**src/rtl/alu_arbiter.sv**
```systemverilog
// alu_arbiter
//   Shares a single ALU between two requesters (0: calculator_core,
//   1: memory/recall or constant unit) using round-robin arbitration.
//   One transaction is in flight at a time: grant and latch operands in
//   IDLE, present them to the ALU in ISSUE, collect the result in WAIT,
//   and hand it back to the owning requester in RETURN.
//
// Ports
//   clk, rst_n            clock, asynchronous active-low reset
//   i_req_a / i_req_b     packed operands, requester n at [n*DATA_WIDTH +: DATA_WIDTH]
//   i_req_op              2-bit op per requester at [2n +: 2]
//   i_req_signed          signed-mode flag per requester
//   i_req_valid           request valid per requester
//   o_req_ready           request accepted, one-hot or zero
//   o_rsp_result/_error   latched ALU result/error, shared by both requesters
//   o_rsp_valid           result valid, one-hot to the owner
//   i_rsp_ready           per-requester result ready
//   o_alu_input_*         operand handshake toward the ALU
//   i_alu_result/_error/_result_valid, o_alu_result_ready
//                         result handshake from the ALU
//   o_busy                high whenever not IDLE
//   o_owner               index of the current or last granted requester
module alu_arbiter #(
  parameter int DATA_WIDTH = 16
) (
  input  logic                    clk,
  input  logic                    rst_n,
  input  logic [2*DATA_WIDTH-1:0] i_req_a,
  input  logic [2*DATA_WIDTH-1:0] i_req_b,
  input  logic [3:0]              i_req_op,
  input  logic [1:0]              i_req_signed,
  input  logic [1:0]              i_req_valid,
  output logic [1:0]              o_req_ready,
  output logic [DATA_WIDTH-1:0]   o_rsp_result,
  output logic                    o_rsp_error,
  output logic [1:0]              o_rsp_valid,
  input  logic [1:0]              i_rsp_ready,
  output logic [DATA_WIDTH-1:0]   o_alu_input_a,
  output logic [DATA_WIDTH-1:0]   o_alu_input_b,
  output logic [1:0]              o_alu_input_op,
  output logic                    o_alu_input_signed,
  output logic                    o_alu_input_valid,
  input  logic                    i_alu_input_ready,
  input  logic [DATA_WIDTH-1:0]   i_alu_result,
  input  logic                    i_alu_error,
  input  logic                    i_alu_result_valid,
  output logic                    o_alu_result_ready,
  output logic                    o_busy,
  output logic                    o_owner
);

  typedef enum logic [1:0] {IDLE, ISSUE, WAIT, RETURN} state_t;

  state_t                  state, state_nxt;
  logic                    last_grant;
  logic [DATA_WIDTH-1:0]   a_q, b_q, res_q;
  logic [1:0]              op_q;
  logic                    sgn_q, err_q;

  logic                    grant_any, grant_idx;
  logic                    req_fire, alu_in_fire, alu_res_fire, rsp_fire;

  // Round-robin: a lone requester always wins; on contention the one that
  // was not served last wins. last_grant resets to 1 so requester 0 wins first.
  assign grant_any = |i_req_valid;
  assign grant_idx = (&i_req_valid) ? ~last_grant : i_req_valid[1];

  assign req_fire     = (state == IDLE) && grant_any;
  assign alu_in_fire  = (state == ISSUE) && i_alu_input_ready;
  assign alu_res_fire = (state == WAIT) && i_alu_result_valid;
  assign rsp_fire     = (state == RETURN) && i_rsp_ready[o_owner];

  always_comb begin
    state_nxt = state;
    case (state)
      IDLE:    if (req_fire)     state_nxt = ISSUE;
      ISSUE:   if (alu_in_fire)  state_nxt = WAIT;
      WAIT:    if (alu_res_fire) state_nxt = RETURN;
      RETURN:  if (rsp_fire)     state_nxt = IDLE;
      default:                   state_nxt = IDLE;
    endcase
  end

  // Handshake outputs depend only on state, owner and i_req_valid, so there
  // is no combinational path from the response or ALU inputs to o_req_ready.
  always_comb begin
    o_req_ready        = 2'b00;
    o_rsp_valid        = 2'b00;
    o_alu_input_valid  = 1'b0;
    o_alu_result_ready = 1'b0;
    if (req_fire)
      o_req_ready = grant_idx ? 2'b10 : 2'b01;
    if (state == RETURN)
      o_rsp_valid = o_owner ? 2'b10 : 2'b01;
    if (state == ISSUE)
      o_alu_input_valid = 1'b1;
    if (state == WAIT)
      o_alu_result_ready = 1'b1;
  end

  assign o_busy             = (state != IDLE);
  assign o_alu_input_a      = a_q;
  assign o_alu_input_b      = b_q;
  assign o_alu_input_op     = op_q;
  assign o_alu_input_signed = sgn_q;
  assign o_rsp_result       = res_q;
  assign o_rsp_error        = err_q;

  // ---- control: state, owner, round-robin history ----
  always_ff @(posedge clk or negedge rst_n) begin
    if (!rst_n) begin
      state      <= IDLE;
      o_owner    <= 1'b0;
      last_grant <= 1'b1;
    end else begin
      state <= state_nxt;
      if (req_fire) o_owner    <= grant_idx;
      if (rsp_fire) last_grant <= o_owner;
    end
  end

  // ---- operand latch: captured on the request handshake ----
  always_ff @(posedge clk or negedge rst_n) begin
    if (!rst_n) begin
      a_q   <= '0;
      b_q   <= '0;
      op_q  <= 2'b00;
      sgn_q <= 1'b0;
    end else if (req_fire) begin
      a_q   <= grant_idx ? i_req_a[2*DATA_WIDTH-1:DATA_WIDTH] : i_req_a[DATA_WIDTH-1:0];
      b_q   <= grant_idx ? i_req_b[2*DATA_WIDTH-1:DATA_WIDTH] : i_req_b[DATA_WIDTH-1:0];
      op_q  <= grant_idx ? i_req_op[3:2] : i_req_op[1:0];
      sgn_q <= i_req_signed[grant_idx];
    end
  end

  // ---- result latch: held after RETURN until the next capture ----
  always_ff @(posedge clk or negedge rst_n) begin
    if (!rst_n) begin
      res_q <= '0;
      err_q <= 1'b0;
    end else if (alu_res_fire) begin
      res_q <= i_alu_result;
      err_q <= i_alu_error;
    end
  end

endmodule

```
**config.mk**
```make
export PLATFORM = ihp-sg13g2
export DESIGN_NAME = alu_arbiter
export DESIGN_NICKNAME = d
export VERILOG_FILES = /design/src/rtl/alu_arbiter.sv
export SDC_FILE = /design/constraint.sdc
export NUM_CORES = 1
export LEC_CHECK = 0
export BUFFER_PORTS_ARGS = -buffer_cell sg13g2_buf_2
export CAP_MARGIN = 20
export CORE_MARGIN = 20
export CORE_UTILIZATION = 48
export DETAILED_ROUTE_END_ITERATION = 7
export PLACE_DENSITY_LB_ADDON = 0.12
export SLEW_MARGIN = 5
export SYNTH_ARGS = -nofsm -noshare
export SYNTH_HDL_FRONTEND = slang
export SYNTH_SLANG_ARGS = --single-unit
```
**constraint.sdc**
```tcl
create_clock -name clk -period 1 [get_ports clk]
set_input_delay 0.1 -clock clk [delete_from_list [all_inputs] [get_ports clk]]
set_output_delay 0.1 -clock clk [all_outputs]
set_load 0.03 [all_outputs]
```
**ihp-sg13g2_excerpts/config.mk**
```make
# Some lines of ihp-sg13g2/config.mk
# The design's config.mk overrides what is set with ?=.
export DONT_USE_CELLS += \
sg13g2_lgcp_1 \
sg13g2_sighold \
sg13g2_slgcp_1 \
sg13g2_dfrbp_2
export CORE_MARGIN ?= 17.5
export PLACE_DENSITY ?= 0.65
export MIN_ROUTING_LAYER    ?= Metal2
export MAX_ROUTING_LAYER    ?= Metal5
```
**ihp-sg13g2_excerpts/tech.lef**
```lef
# Some lines of ihp-sg13g2/lef/sg13g2_tech.lef
LAYER Metal1
  TYPE ROUTING ;
  DIRECTION HORIZONTAL ;
  PITCH 0.42 ;
  WIDTH 0.16 ;
END Metal1
LAYER Metal2
  TYPE ROUTING ;
  DIRECTION VERTICAL ;
  PITCH 0.48 ;
  WIDTH 0.20 ;
END Metal2
LAYER Metal3
  TYPE ROUTING ;
  DIRECTION HORIZONTAL ;
  PITCH 0.42 ;
  WIDTH 0.20 ;
END Metal3
LAYER Metal4
  TYPE ROUTING ;
  DIRECTION VERTICAL ;
  PITCH 0.48 ;
  WIDTH 0.20 ;
END Metal4
LAYER Metal5
  TYPE ROUTING ;
  DIRECTION HORIZONTAL ;
  PITCH 0.42 ;
  WIDTH 0.20 ;
END Metal5
# Some lines of ihp-sg13g2/lef/sg13g2_stdcell.lef
SITE CoreSite
  CLASS CORE ;
  SIZE 0.48 BY 3.78 ;
END CoreSite
```
**ihp-sg13g2_excerpts/setRC.tcl**
```tcl
# Some lines of ihp-sg13g2/setRC.tcl
# Resistance in kohm and capacitance in pF, per um of wire. Final timing uses extracted values instead.
set_layer_rc -layer Metal2 -resistance 2.53519E-03 -capacitance 1.69121E-04
set_layer_rc -layer Metal3 -resistance 1.54329E-03 -capacitance 1.82832E-04
set_layer_rc -layer Metal4 -resistance 6.31424E-04 -capacitance 1.66454E-04
set_layer_rc -layer Metal5 -resistance 6.84051E-04 -capacitance 8.57431E-05
set_wire_rc -signal -resistance 2.07259E-03 -capacitance 1.73072E-04
set_wire_rc -clock -resistance 2.48603E-03 -capacitance 1.44812E-04
```
**ihp-sg13g2_excerpts/cells.lib**
```liberty
/* Excerpt of the cell library that the flow read, with its values unchanged. It holds, for a
   selection of cell families, the type with the most total area after synthesis (run 1). It also
   covers part of the worst setup path after synthesis (run 1). Delay tables are given for some arcs
   of that path, cut to the rows and columns near its slews and loads. Where several tables fit an
   arc's edges, the slowest sets its delay; tables that set no delay on this path are left out.
   Other cells, attributes and tables are omitted. */
/* ihp-sg13g2/lib/sg13g2_stdcell_typ_1p20V_25C.lib */
library (sg13g2_stdcell_typ_1p20V_25C) {
  delay_model : table_lookup;
  capacitive_load_unit (1,pf);
  leakage_power_unit : "1pW";
  time_unit : "1ns";
  voltage_unit : "1V";
  nom_temperature : 25;
  nom_voltage : 1.2;
  operating_conditions (sg13g2_stdcell_typ_1p20V_25C) {
    process : 1;
    temperature : 25;
    voltage : 1.2;
  }
  lu_table_template (TIMING_DELAY_7x7ds1) {
    variable_1 : input_net_transition;
    variable_2 : total_output_net_capacitance;
  }
  cell (sg13g2_buf_16) {
    area : 45.36;
    pin (X) {
      direction : "output";
      function : "A";
      max_capacitance : 4.8;
      timing () {
        related_pin : "A";
        timing_sense : positive_unate;
        timing_type : combinational;
        cell_fall (TIMING_DELAY_7x7ds1) {
          index_1 ("0.0186, 0.0966, 0.174");
          index_2 ("0.001, 0.3744");
          values ( \
            "0.0631229, 0.12956", \
            "0.100157, 0.167888", \
            "0.124746, 0.194519" \
          );
        }
      }
    }
    pin (A) {
      direction : "input";
      capacitance : 0.0170499;
      rise_capacitance : 0.0173358;
      fall_capacitance : 0.016764;
    }
  }
  cell (sg13g2_buf_8) {
    area : 23.5872;
    pin (X) {
      direction : "output";
      function : "A";
      max_capacitance : 2.4;
      timing () {
        related_pin : "A";
        timing_sense : positive_unate;
        timing_type : combinational;
        cell_fall (TIMING_DELAY_7x7ds1) {
          index_1 ("0.0186, 0.0966");
          index_2 ("0.001, 0.1872");
          values ( \
            "0.0630408, 0.128584", \
            "0.100198, 0.166951" \
          );
        }
      }
    }
    pin (A) {
      direction : "input";
      capacitance : 0.00856578;
      rise_capacitance : 0.00870885;
      fall_capacitance : 0.00842272;
    }
  }
  cell (sg13g2_dfrbpq_1) {
    area : 48.9888;
    cell_leakage_power : 510.516;
    pin (Q) {
      direction : "output";
      function : "IQ";
      max_capacitance : 0.3;
      timing () {
        related_pin : "CLK";
        timing_sense : non_unate;
        timing_type : rising_edge;
        cell_rise (TIMING_DELAY_7x7ds1) {
          index_1 ("0.0186, 0.0966, 0.174");
          index_2 ("0.001, 0.0234, 0.039");
          values ( \
            "0.156312, 0.221556, 0.264872", \
            "0.193883, 0.259702, 0.303134", \
            "0.219552, 0.28525, 0.328671" \
          );
        }
      }
    }
    pin (CLK) {
      direction : "input";
      capacitance : 0.00276968;
      rise_capacitance : 0.00296935;
      fall_capacitance : 0.00253673;
    }
    pin (D) {
      direction : "input";
      capacitance : 0.00141962;
      rise_capacitance : 0.00140953;
      fall_capacitance : 0.00142972;
    }
    pin (RESET_B) {
      direction : "input";
      capacitance : 0.00508666;
      rise_capacitance : 0.00509659;
      fall_capacitance : 0.00507838;
    }
    ff (IQ,IQN) {
      clear : "RESET_B'";
      clocked_on : "CLK";
      next_state : "D";
    }
  }
  cell (sg13g2_mux2_1) {
    area : 18.144;
    pin (X) {
      direction : "output";
      function : "(!S*A0)+(S*A1)";
      max_capacitance : 0.3;
      timing () {
        related_pin : "S";
        timing_sense : negative_unate;
        timing_type : combinational;
        when : "(A0 * !A1)";
        cell_rise (TIMING_DELAY_7x7ds1) {
          index_1 ("0.0186, 0.0966");
          index_2 ("0.001, 0.0234");
          values ( \
            "0.115562, 0.184804", \
            "0.148863, 0.218209" \
          );
        }
      }
    }
    pin (A0) {
      direction : "input";
      capacitance : 0.00278055;
      rise_capacitance : 0.00282301;
      fall_capacitance : 0.00273808;
    }
    pin (A1) {
      direction : "input";
      capacitance : 0.00288461;
      rise_capacitance : 0.0029269;
      fall_capacitance : 0.00284232;
    }
    pin (S) {
      direction : "input";
      capacitance : 0.00505031;
      rise_capacitance : 0.00509659;
      fall_capacitance : 0.00500403;
    }
  }
  cell (sg13g2_nand2_2) {
    area : 10.8864;
    pin (Y) {
      direction : "output";
      function : "!(A*B)";
      max_capacitance : 0.6;
      timing () {
        related_pin : "B";
        timing_sense : negative_unate;
        timing_type : combinational;
        cell_fall (TIMING_DELAY_7x7ds1) {
          index_1 ("0.0966, 0.174");
          index_2 ("0.001, 0.0468, 0.078");
          values ( \
            "0.0573555, 0.170153, 0.237361", \
            "0.0707263, 0.201703, 0.271956" \
          );
        }
      }
    }
    pin (A) {
      direction : "input";
      capacitance : 0.00559162;
      rise_capacitance : 0.00568422;
      fall_capacitance : 0.00549903;
    }
    pin (B) {
      direction : "input";
      capacitance : 0.00571313;
      rise_capacitance : 0.00595231;
      fall_capacitance : 0.00547395;
    }
  }
  cell (sg13g2_nand4_1) {
    area : 10.8864;
    cell_leakage_power : 91.5718;
    pin (Y) {
      direction : "output";
      function : "!(A*B*C*D)";
      max_capacitance : 0.3;
    }
    pin (A) {
      direction : "input";
      capacitance : 0.00287103;
      rise_capacitance : 0.00290247;
      fall_capacitance : 0.00283958;
    }
    pin (B) {
      direction : "input";
      capacitance : 0.00301034;
      rise_capacitance : 0.00310698;
      fall_capacitance : 0.00291369;
    }
    pin (C) {
      direction : "input";
      capacitance : 0.00302907;
      rise_capacitance : 0.00313842;
      fall_capacitance : 0.00291972;
    }
    pin (D) {
      direction : "input";
      capacitance : 0.00299934;
      rise_capacitance : 0.00312127;
      fall_capacitance : 0.00287742;
    }
  }
  cell (sg13g2_nor2b_2) {
    area : 12.7008;
    pin (Y) {
      direction : "output";
      function : "!(A+!B_N)";
      max_capacitance : 0.6;
      timing () {
        related_pin : "B_N";
        timing_sense : positive_unate;
        timing_type : combinational;
        cell_rise (TIMING_DELAY_7x7ds1) {
          index_1 ("0.0966, 0.174");
          index_2 ("0.001, 0.0468, 0.078");
          values ( \
            "0.116584, 0.252127, 0.34221", \
            "0.14183, 0.278166, 0.368214" \
          );
        }
      }
    }
    pin (A) {
      direction : "input";
      capacitance : 0.00567165;
      rise_capacitance : 0.00582798;
      fall_capacitance : 0.00551533;
    }
    pin (B_N) {
      direction : "input";
      capacitance : 0.00268047;
      rise_capacitance : 0.00272502;
      fall_capacitance : 0.00263592;
    }
  }
  cell (sg13g2_o21ai_1) {
    area : 9.072;
    cell_leakage_power : 126.64;
    pin (Y) {
      direction : "output";
      function : "!((A1+A2)*B1)";
      max_capacitance : 0.3;
    }
    pin (A1) {
      direction : "input";
      capacitance : 0.00337155;
      rise_capacitance : 0.00346418;
      fall_capacitance : 0.00327892;
    }
    pin (A2) {
      direction : "input";
      capacitance : 0.0033406;
      rise_capacitance : 0.00352754;
      fall_capacitance : 0.00315366;
    }
    pin (B1) {
      direction : "input";
      capacitance : 0.00320963;
      rise_capacitance : 0.00329962;
      fall_capacitance : 0.00311964;
    }
  }
}
```
## Use of the excerpt's cells after synthesis (run 1)

Instances and area:

| cell | count | area of all instances (µm²) |
|---|---|---|
| dfrbpq_1 | 56 | 2743.4 |
| nand4_1 | 46 | 500.8 |
| o21ai_1 | 37 | 335.7 |
| mux2_1 | 18 | 326.6 |
| buf_8 | 5 | 117.9 |
| buf_16 | 2 | 90.7 |
| nand2_2 | 2 | 21.8 |
| nor2b_2 | 1 | 12.7 |
| types not in the excerpt (18) | 120 | 1193.9 |
| all cells | 287 | 5343.4 |

## Cell delays on the worst setup path before layout (run 1)

Ideal clock, no wire load.

| start of the path | value |
|---|---|
| kind | register to register |
| clock arrival at the launching flip-flop | 0.0000 ns |

Arcs:

| cell | arc | edge in and out | slew at the input (ns) | fanout | load capacitance (pF) | cell delay (ns) |
|---|---|---|---|---|---|---|
| dfrbpq_1 | CLK to Q | rise to rise | 0.0000 | 7 | 0.0247 | 0.2160 |
| nor2b_2 | B_N to Y | rise to rise | 0.1082 | 2 | 0.0360 | 0.2239 |
| nand2_2 | B to Y | rise to fall | 0.1684 | 1 | 0.0084 | 0.0908 |
| buf_8 | A to X | fall to fall | 0.0539 | 8 | 0.0518 | 0.0979 |
| buf_16 | A to X | fall to fall | 0.0358 | 10 | 0.0500 | 0.0800 |
| mux2_1 | S to X | fall to rise | 0.0258 | 1 | 0.0014 | 0.1199 |

| at the end point | value |
|---|---|
| arrival time | 0.8284 ns |
| required time | 0.8806 ns |
| path slack | 0.0521 ns |

==> impl_metrics.tcl, run 1 <==
set metrics [dict create \
    total_power_mw 10.1 \
    yosys_warnings 1 \
    critical_path_required_ps 900 \
    start_kind "flop" \
    cts.sinks 56 \
    status "finished, violations left" \
    clk_transition_reported_paths_ps 50 \
    syn_inst 287 \
    cp_max_fo 5 \
    p_clk_share_pct 8.0 \
    ant_nets 0 \
    drcViolationCount 0 \
    clk_latency_ps 230 \
    final_common_cell "buf_2" \
    maxCapViolCount 0 \
    crit_end "o_req_ready[0]" \
    reg2reg_to "o_alu_input_a[14]" \
    synthToLayoutAreaGrowth_pct 36.7 \
    n_tap_cell 0 \
    num_rows 27 \
    pre_cts_ws_ps 79.8 \
    grt_pass1_wl_um 22000 \
    cpMaxStageDelayCell "dfrbpq_2" \
    grt.total_usage_pct 9.19 \
    setup_viol 1 \
    final_core_util_pct 68.1 \
    max_freq_ghz 0.998 \
    ys_ff_latch 56 \
    hpwl_um 11700 \
    r2r-start "state[1]" \
    cp.depth 5 \
    dieArea_mm2 0.0212 \
    crit_arrival_ps 900 \
    root_buffer "buf_4" \
    hold_viol 0 \
    cts_buffer_depth 2 \
    p_leak_nw 264 \
    start_util_pct 49.8 \
    fin_worst_skew_ps 5.77 \
    final_cell_mix "buf_2, dfrbpq_1, nand4_1, buf_1, o21ai_1" \
    slew_viol_final 0 \
    wl_um 14400 \
    antenna_found_initial 0 \
    holdBufCountCts 0 \
    grt_setup_unrepaired "yes" \
    htreeDepth 3 \
    diodes 0 \
    critPathKind "flop to output port" \
    slowest_delay_ps 200 \
    die_y_um 146 \
    crit_path_start "state[1]" \
    avgSynthCellArea_um2 18.6 \
    wl_per_cell_um 29.1 \
    final.period_utilization_pct 100 \
    cpLargestDelayFamily "buffers and inverters" \
    drv_fanout 0 \
    power.density_mw_per_mm2 1380 \
    dr.pass1.iters 4 \
    cp_cell_sequence "nor2_2 > buf_8 > buf_16 > and3_1 > buf_8" \
    grt_max_degree 9 \
    dr_wl_metal4_um 492 \
    violations "negative setup slack" \
    fin_tns_setup_ps -1.54 \
    setup_slack_ps -1.54 \
    io_buffers 154 \
    vias_per_cell 5.91 \
    drive_gt1_share_pct 42.1 \
    wl_metal3_um 6240 \
    ys_types 26 \
    ioPinCount 155 \
    p_seq_share_pct 48.3 \
    max_slew_margin_pct 91.0 \
    cpMostUsedCell "buf_8" \
    first_global_vias 3231 \
    ir_drop_mv 13.9 \
    p_comb_share_pct 43.7 \
    period_needed_ps 1000 \
    critPathBufInv 3 \
    p_sw_mw 3.33 \
    drt-metal2-wl_um 7680 \
    synth_fp_nets 382 \
    holdCritPathClass "primary input to flop" \
    max_slew.worst_pin.slew_ps 225 \
    gr-total-overflow 0 \
    yosysSeqAreaShare_pct 51.3 \
    gp_congestion 0.557 \
    die_x_um 146 \
    finalNetCount 593 \
    drtIter0Drc 162 \
    num_vias 2930 \
    numCtsBuffers 9 \
    end_kind "output port" \
    core_mm2 0.0107 \
    tritoncts "built" \
    reg2reg_depth 7 \
    rrSetupSlack_ps 30 \
    syn-cell-area_mm2 0.00534 \
    p_sw_share_pct 33.0 \
    internal_power_mw 6.76 \
]
[synthesized netlist by cell type]
| master | instances | share of area (%) |
|---|---|---|
| and2_1 | 13 | 2.2 |
| and3_1 | 2 | 0.48 |
| a221oi_1 | 12 | 3.3 |
| a21oi_1 | 27 | 4.6 |
| nor2_1 | 1 | 0.14 |
| nor2_2 | 2 | 0.41 |
| a21o_1 | 1 | 0.24 |
| buf_1 | 7 | 0.95 |
| nand2_1 | 1 | 0.14 |
| inv_8 | 1 | 0.34 |
| o21ai_1 | 37 | 6.3 |
| mux4_1 | 1 | 0.71 |
| buf_16 | 2 | 1.7 |
| or2_1 | 1 | 0.17 |
| buf_2 | 15 | 2.5 |
| nor2b_1 | 3 | 0.51 |
| nand2_2 | 2 | 0.41 |
| nand3_1 | 23 | 3.9 |
| nand4_1 | 46 | 9.4 |
| buf_8 | 5 | 2.2 |
| nand2b_1 | 1 | 0.17 |
| mux2_1 | 18 | 6.1 |
| dfrbpq_1 | 56 | 51 |
| inv_1 | 5 | 0.51 |
| buf_4 | 4 | 1.1 |
| nor2b_2 | 1 | 0.24 |
[metal layers]
metal | part of all wire (%) | GRT usage, %
Metal3 | 43 | 14.2
Metal5 | 0 | 0
Metal2 | 53 | 23.6
Metal4 | 3.4 | 0.0869
[per-stage QoR]
stage                     hold WS (ps)  instances  cell area, um2
after global routing              13.9        496            7300
after global placement             274        475            6870
after detailed placement           279        475            6870
after floorplan                    197        287            5340
after CTS                         24.8        488            7150
final                             38.5        496            7300
[power groups by stage]
stage	Combinational, mW	Sequential, mW	Clock [mW]
2_1_floorplan	1.72	5.80	0
3_3_place_gp	3.97	4.90	0
3_5_place_dp	4.03	4.93	0
4_1_cts	4.23	4.89	0.821
5_1_grt	4.74	4.96	0.896
6_report	4.41	4.87	0.803
[cell type report]
class / instances / area (um2)
clock buffer: 9 / 131
fill: 550 / 3420
multi-input combinational: 192 / 2120
timing repair buffer: 233 / 2260
sequential: 56 / 2750
inverter: 6 / 45.4
[flip-flops by register name (all words and copies together), names as in the netlist, 2 cells and up]
signal,count
o_alu_input_a,16
o_alu_input_b,16
o_alu_input_op,2
o_rsp_result,16
state,2
[kinds of logic (layout without fill, tap and decap cells)]
group                  count (synthesis)  in the layout  share of synthesized area, %
buffers and inverters                 39            248                          9.34
DFF                                   56             56                          51.3
AOI/OAI and AO/OA                     77             77                          14.4
muxes                                 19             19                          6.83
and+or+nand+nor                       96             96                          18.1
[worst min-delay path by stage]
stage                           startpoint           endpoint  slack [ps]  cells after the start
final                           i_req_b[7]   o_alu_input_b[7]          40                      3
after global routing           i_req_a[15]  o_alu_input_a[15]          10                      3
after CTS                       i_req_b[7]   o_alu_input_b[7]          20                      3
after detailed placement  o_alu_input_b[9]   o_alu_input_b[9]         280                      2
after global placement    o_alu_input_b[0]   o_alu_input_b[0]         270                      2
after floorplan                      rst_n         last_grant         200                      0
[tightest hold or removal path, cell delays in order]
cell	delay, ps
buf_2	60
o21ai_1	40
a21oi_1	50
[repair_timing]
item,in CTS,in global routing
setup endpoints to repair,4,15
pin swaps,1,14
endpoints found under the hold margin,0,0
setup buffers,4,8
gates resized for setup,24,13
No activity file was read; power rests on OpenSTA's default activity.
==> run 2, diff against run 1 <==
Settings changed: ABC_AREA from default to 1, CORE_UTILIZATION 48 to 46, SETUP_SLACK_MARGIN from default to 0.4, SKIP_CTS_REPAIR_TIMING from default to 1.
==> run 2 against run 1 <==
Compared with the run above:
- the flow still finishes with violations (negative setup slack)
- largest cell class is now non-clock buffers
- critical path depth up 2
- critical endpoint unchanged
- non-clock buffer count up 12
- hold slack worse by 9.8 ps
- global-route usage down 1.1 points
- clock skew up 3.4 ps
- wire length down 2.3%
- via count down 9.0%
- sequential share of layout area down 2.2 points
- largest power group is now combinational logic
- clock-buffer cell count up 7
- highest routed layer is now Metal5
==> impl_metrics.tcl, run 2 <==
set metrics [dict create \
    status "finished, violations left" \
    violations "negative setup slack" \
    n_tap_cell 0 \
    wl_um 14100 \
    gr-total-overflow 0 \
    yosys-top-cells-area "dfrbpq_1, nand2_1, mux2_1" \
    clk_transition_reported_paths_ps 60 \
    hpwl_um 9900 \
    p_leak_nw 184 \
    max_slew.worst_pin.slew_ps 241 \
    antenna_found_initial 0 \
    grt_setup_unrepaired "yes" \
    drtIter0Drc 171 \
    setup_slack_ps -47.3 \
    total_power_mw 12.4 \
    ys_types 19 \
    synthToLayoutAreaGrowth_pct 71.7 \
    power.density_mw_per_mm2 1540 \
    grt_util_metal4_pct 0 \
    cts_buffer_depth 2 \
    ys_ff_latch 56 \
    pre_cts_ws_ps 34.9 \
    die_y_um 141 \
    holdCritPathClass "primary input to flop" \
    cpMaxStageDelayCell "dfrbpq_1" \
    first_global_vias 2579 \
    dr.pass1.iters 4 \
    yosysMostFrequentCell "nand2_1" \
    critPathBufInv 4 \
    setup_viol 3 \
    diodes 0 \
    cts.sinks 56 \
    max_freq_ghz 0.955 \
    cp_max_fo 4 \
    fin_worst_skew_ps 9.15 \
    ioPinCount 155 \
    ys.flop_type "dfrbpq_1" \
    start_util_pct 49.3 \
    yosys_warnings 1 \
    grt.total_usage_pct 8.11 \
    dpl-instance-area_mm2 0.00628 \
    slowest_delay_ps 180 \
    dieArea_mm2 0.0198 \
    grt_pass1_wl_um 17400 \
    slew_viol_final 0 \
    dr_wl_metal4_um 461 \
    syn-cell-area_mm2 0.00467 \
    fillers 330 \
    gr-usage-metal2_pct 20.5 \
    stdcell_area_mm2 0.00802 \
    final_common_cell "buf_2" \
    num_rows 25 \
    yosysTopAreaCellShare_pct 58.7 \
    vias_per_cell 5.19 \
    yosysSeqAreaShare_pct 58.7 \
    numCtsBuffers 9 \
    finalNetCount 604 \
    cpLargestDelayFamily "buffers and inverters" \
    drv_fanout 0 \
    ant_nets 0 \
    multi_input_area_mm2 0.00180 \
    end_kind "output port" \
    final_core_util_pct 84.6 \
    drcViolationCount 0 \
    top_usage_layer "Metal2" \
    drt-metal2-wl_um 8080 \
    avgSynthCellArea_um2 17.5 \
    final_cell_mix "buf_2, buf_1, buf_8" \
    io_buffers 154 \
    synth_fp_nets 362 \
    die_x_um 141 \
    clk_latency_ps 240 \
    htreeDepth 3 \
    max_slew_margin_pct 90.4 \
    synth_commonest_cells "nand2_1, dfrbpq_1, nand3_1" \
    root_buffer "buf_4" \
    grt_max_degree 9 \
    cp_cell_sequence "inv_1 > nand2_1 > nand2_2 > inv_4 > nor2_2 > buf_2 > buf_8" \
    start_kind "flop" \
    tritoncts "built" \
    yosys.area.top_type "dfrbpq_1" \
    fin_tns_setup_ps -58.7 \
    final.period_utilization_pct 105 \
    maxCapViolCount 0 \
    ir_drop_mv 18.2 \
    crit_arrival_ps 950 \
    hold_viol 0 \
    wl_metal3_um 5530 \
    period_needed_ps 1050 \
    num_vias 2666 \
    drive_gt1_share_pct 58.6 \
    critPathKind "flop to output port" \
    final-seq-area_mm2 0.00284 \
    core_mm2 0.00948 \
    grtUsagemetal3_pct 12.9 \
    gp_congestion 0.578 \
    wl_per_cell_um 27.4 \
    syn_inst 267 \
    critical_path_required_ps 900 \
]
==> run 2: worst paths after layout <==
check	cells after the start	slack, ps	endpoint	start
worst max-delay path	7	-50	o_req_ready[0]	last_grant
worst min-delay path	3	30	o_alu_input_b[8]	i_req_b[24]
worst max register to register	9	-10	o_alu_input_op[1]	last_grant
worst min register to register	2	320	o_alu_input_b[9]	o_alu_input_b[9]
max in group asynchronous	3	560	o_rsp_result[14]	rst_n
min in group asynchronous	2	220	o_alu_input_a[8]	rst_n
==> run 2: cells by family after synthesis <==
| family | Yosys count | synth area share (%) |
|---|---|---|
| muxes | 17 | 6.60 |
| buffers and inverters | 34 | 6.02 |
| AOI/OAI and AO/OA | 28 | 5.97 |
| DFF | 56 | 58.7 |
| and+or+nand+nor | 132 | 22.7 |
==> run 2: layer usage <==
layer | up-vias | part of all wire (%)
Metal1 | 1402 | -
Metal2 | 1194 | 57
Metal3 | 68 | 39
Metal4 | 2 | 3.3
Metal5 | - | 0.021
==> run 2: worst register-to-register path, stage by stage, from the launching register on <==
cell	delay [ps]
dfrbpq_1	180
inv_1	50
nand2_1	80
nand2_2	80
inv_4	40
nor2_2	80
buf_1	140
buf_2	130
nand2_1	60
nand3_1	50
==> run 2: area by class of cell <==
cell class / instances / area share (%)
Multi-Input combinational cell: 177 / 22.5
Sequential cell: 56 / 35.4
Inverter: 20 / 1.47
Clock buffer: 16 / 2.26
Timing Repair Buffer: 245 / 38.4
==> run 2: report_power, final <==
part           internal, mW  total (mW)  switching (mW)
registers              4.76        5.32           0.564
logic                  3.41        6.12            2.71
clock network         0.411       0.913           0.502
==> run 2: through the flow <==
stage | hold WS, ps | cells
2_1_floorplan | 197 | 267
3_3_place_gp | 276 | 445
3_5_place_dp | 278 | 445
4_1_cts | 18.4 | 461
5_1_grt | 6.00 | 514
6_report | 28.7 | 514
==> run 3, diff against run 2 <==
Settings changed: SKIP_LAST_GASP from default to 1.
==> run 3 against run 2 <==
Compared with the run above:
- the run still ends with negative setup slack unresolved
- clock skew hardly changed
- hold slack hardly changed
- global-route usage stayed put
- critical path depth stayed put
- first-iteration DRC count is 4.1% higher
- clock-buffer cell count stayed put
- power is 0.11% lower
- via count hardly changed
==> impl_metrics.tcl, run 3 (synthesis gave the netlist of run 2 again) <==
set metrics [dict create \
    status "finished, violations left" \
    violations "negative setup slack" \
    pre_cts_ws_ps 34.9 \
    final_cell_mix "buf_2, buf_1, buf_8" \
    reg2reg_to "o_alu_input_op[1]" \
    max_slew.worst_pin.slew_ps 254 \
    first_global_vias 2579 \
    wl_um 14100 \
    drive_gt1_share_pct 58.6 \
    final.period_utilization_pct 104 \
    dieArea_mm2 0.0198 \
    finalNetCount 604 \
    setup_slack_ps -35.3 \
    cts_buffer_depth 2 \
    internal_power_mw 8.56 \
    power.density_mw_per_mm2 1540 \
    rrSetupSlack_ps 0 \
    end_kind "output port" \
    root_buffer "buf_4" \
    stdcell_area_mm2 0.00801 \
    clk_latency_ps 240 \
    io_buffers 154 \
    slew_viol_final 0 \
    dpl-instance-area_mm2 0.00628 \
    grt_setup_unrepaired "yes" \
    htreeDepth 3 \
    max_slew_margin_pct 89.9 \
    cts.sinks 56 \
    critical_path_required_ps 900 \
    start_util_pct 49.3 \
    drcViolationCount 0 \
    crit_end "o_req_ready[0]" \
    place_inst 445 \
    total_power_mw 12.3 \
    grt_pass1_wl_um 17400 \
    antenna_found_initial 0 \
    dr.pass1.iters 4 \
    tritoncts "built" \
    gp_congestion 0.578 \
    fin_worst_skew_ps 8.95 \
    cp_max_fo 4 \
    die_x_um 141 \
    crit_arrival_ps 940 \
    grt.total_usage_pct 8.11 \
    setup_viol 2 \
    period_needed_ps 1040 \
    n_tap_cell 0 \
    drtIter0Drc 178 \
    p_comb_share_pct 49.5 \
    die_y_um 141 \
    p_seq_share_pct 43.1 \
    hpwl_um 9900 \
    maxCapViolCount 0 \
    gr-total-overflow 0 \
    final_common_cell "buf_2" \
    numCtsBuffers 9 \
    p_clk_share_pct 7.4 \
    core_mm2 0.00948 \
    start_kind "flop" \
    crit_path_start "last_grant" \
    drv_fanout 0 \
    holdWs_ps 28.9 \
    holdCritPathClass "primary input to flop" \
    grt_max_degree 9 \
    ioPinCount 155 \
    hold_viol 0 \
    p_leak_nw 184 \
    num_rows 25 \
    ir_drop_mv 18.2 \
    wl_per_cell_um 27.4 \
    final_core_util_pct 84.5 \
    synthToLayoutAreaGrowth_pct 71.5 \
    fin_tns_setup_ps -39.8 \
    vias_per_cell 5.18 \
    clk_transition_reported_paths_ps 60 \
    reg2reg_depth 8 \
    ant_nets 0 \
    p_sw_mw 3.78 \
    num_vias 2665 \
    max_freq_ghz 0.966 \
    diodes 0 \
    r2r-start "last_grant" \
    critPathKind "flop to output port" \
    p_sw_share_pct 30.6 \
    final_cells 514 \
]
[run 3: cell types whose count changed in the layout (fill, tap and decap cells not counted)]
cell | previous run | this run
buf_4 | 17 | 18
buf_8 | 64 | 63
[run 3: area by class of cell]
| cell class | count | area, um2 |
|---|---|---|
| Clock buffer | 16 | 181 |
| Timing Repair Buffer | 245 | 3070 |
| Inverter | 20 | 118 |
| Sequential cell | 56 | 2840 |
| Multi-Input combinational cell | 177 | 1800 |
| Fill cell | 332 | 1470 |
[run 3: per-layer routing]
layer,wire [um],track usage (%),vias to the layer above
Metal4,340,0,2
Metal5,21,0,-
Metal3,5520,12.9,58
Metal1,-,-,1402
Metal2,8210,20.5,1203
[run 3: how the worst min path moves through the flow]
stage	startpoint	endpoint	slack, ps	depth (start not counted)
after global placement	i_req_b[24]	o_alu_input_b[8]	280	3
after floorplan	rst_n	last_grant	200	0
final	i_req_b[24]	o_alu_input_b[8]	30	3
after global routing	i_req_b[24]	o_alu_input_b[8]	6	3
after detailed placement	i_req_b[24]	o_alu_input_b[8]	280	3
after CTS	i_req_b[24]	o_alu_input_b[8]	20	3
[run 3: critical path: stages, from the launching register on]
cell and delay (ps):
dfrbpq_1 180, inv_1 50, nand2_1 80, nand2_2 80, inv_4 40, nor2_2 70
buf_2 110, buf_8 80
[run 3: power groups by stage]
stage               registers (mW)  clock network, mW  logic (mW)
finish                        5.32              0.913        6.11
global route                  5.39              0.994        6.47
CTS                           4.92              0.916        3.90
detailed placement            4.96                  0        3.91
global placement              4.94                  0        3.84
floorplan                     5.90                  0        1.69
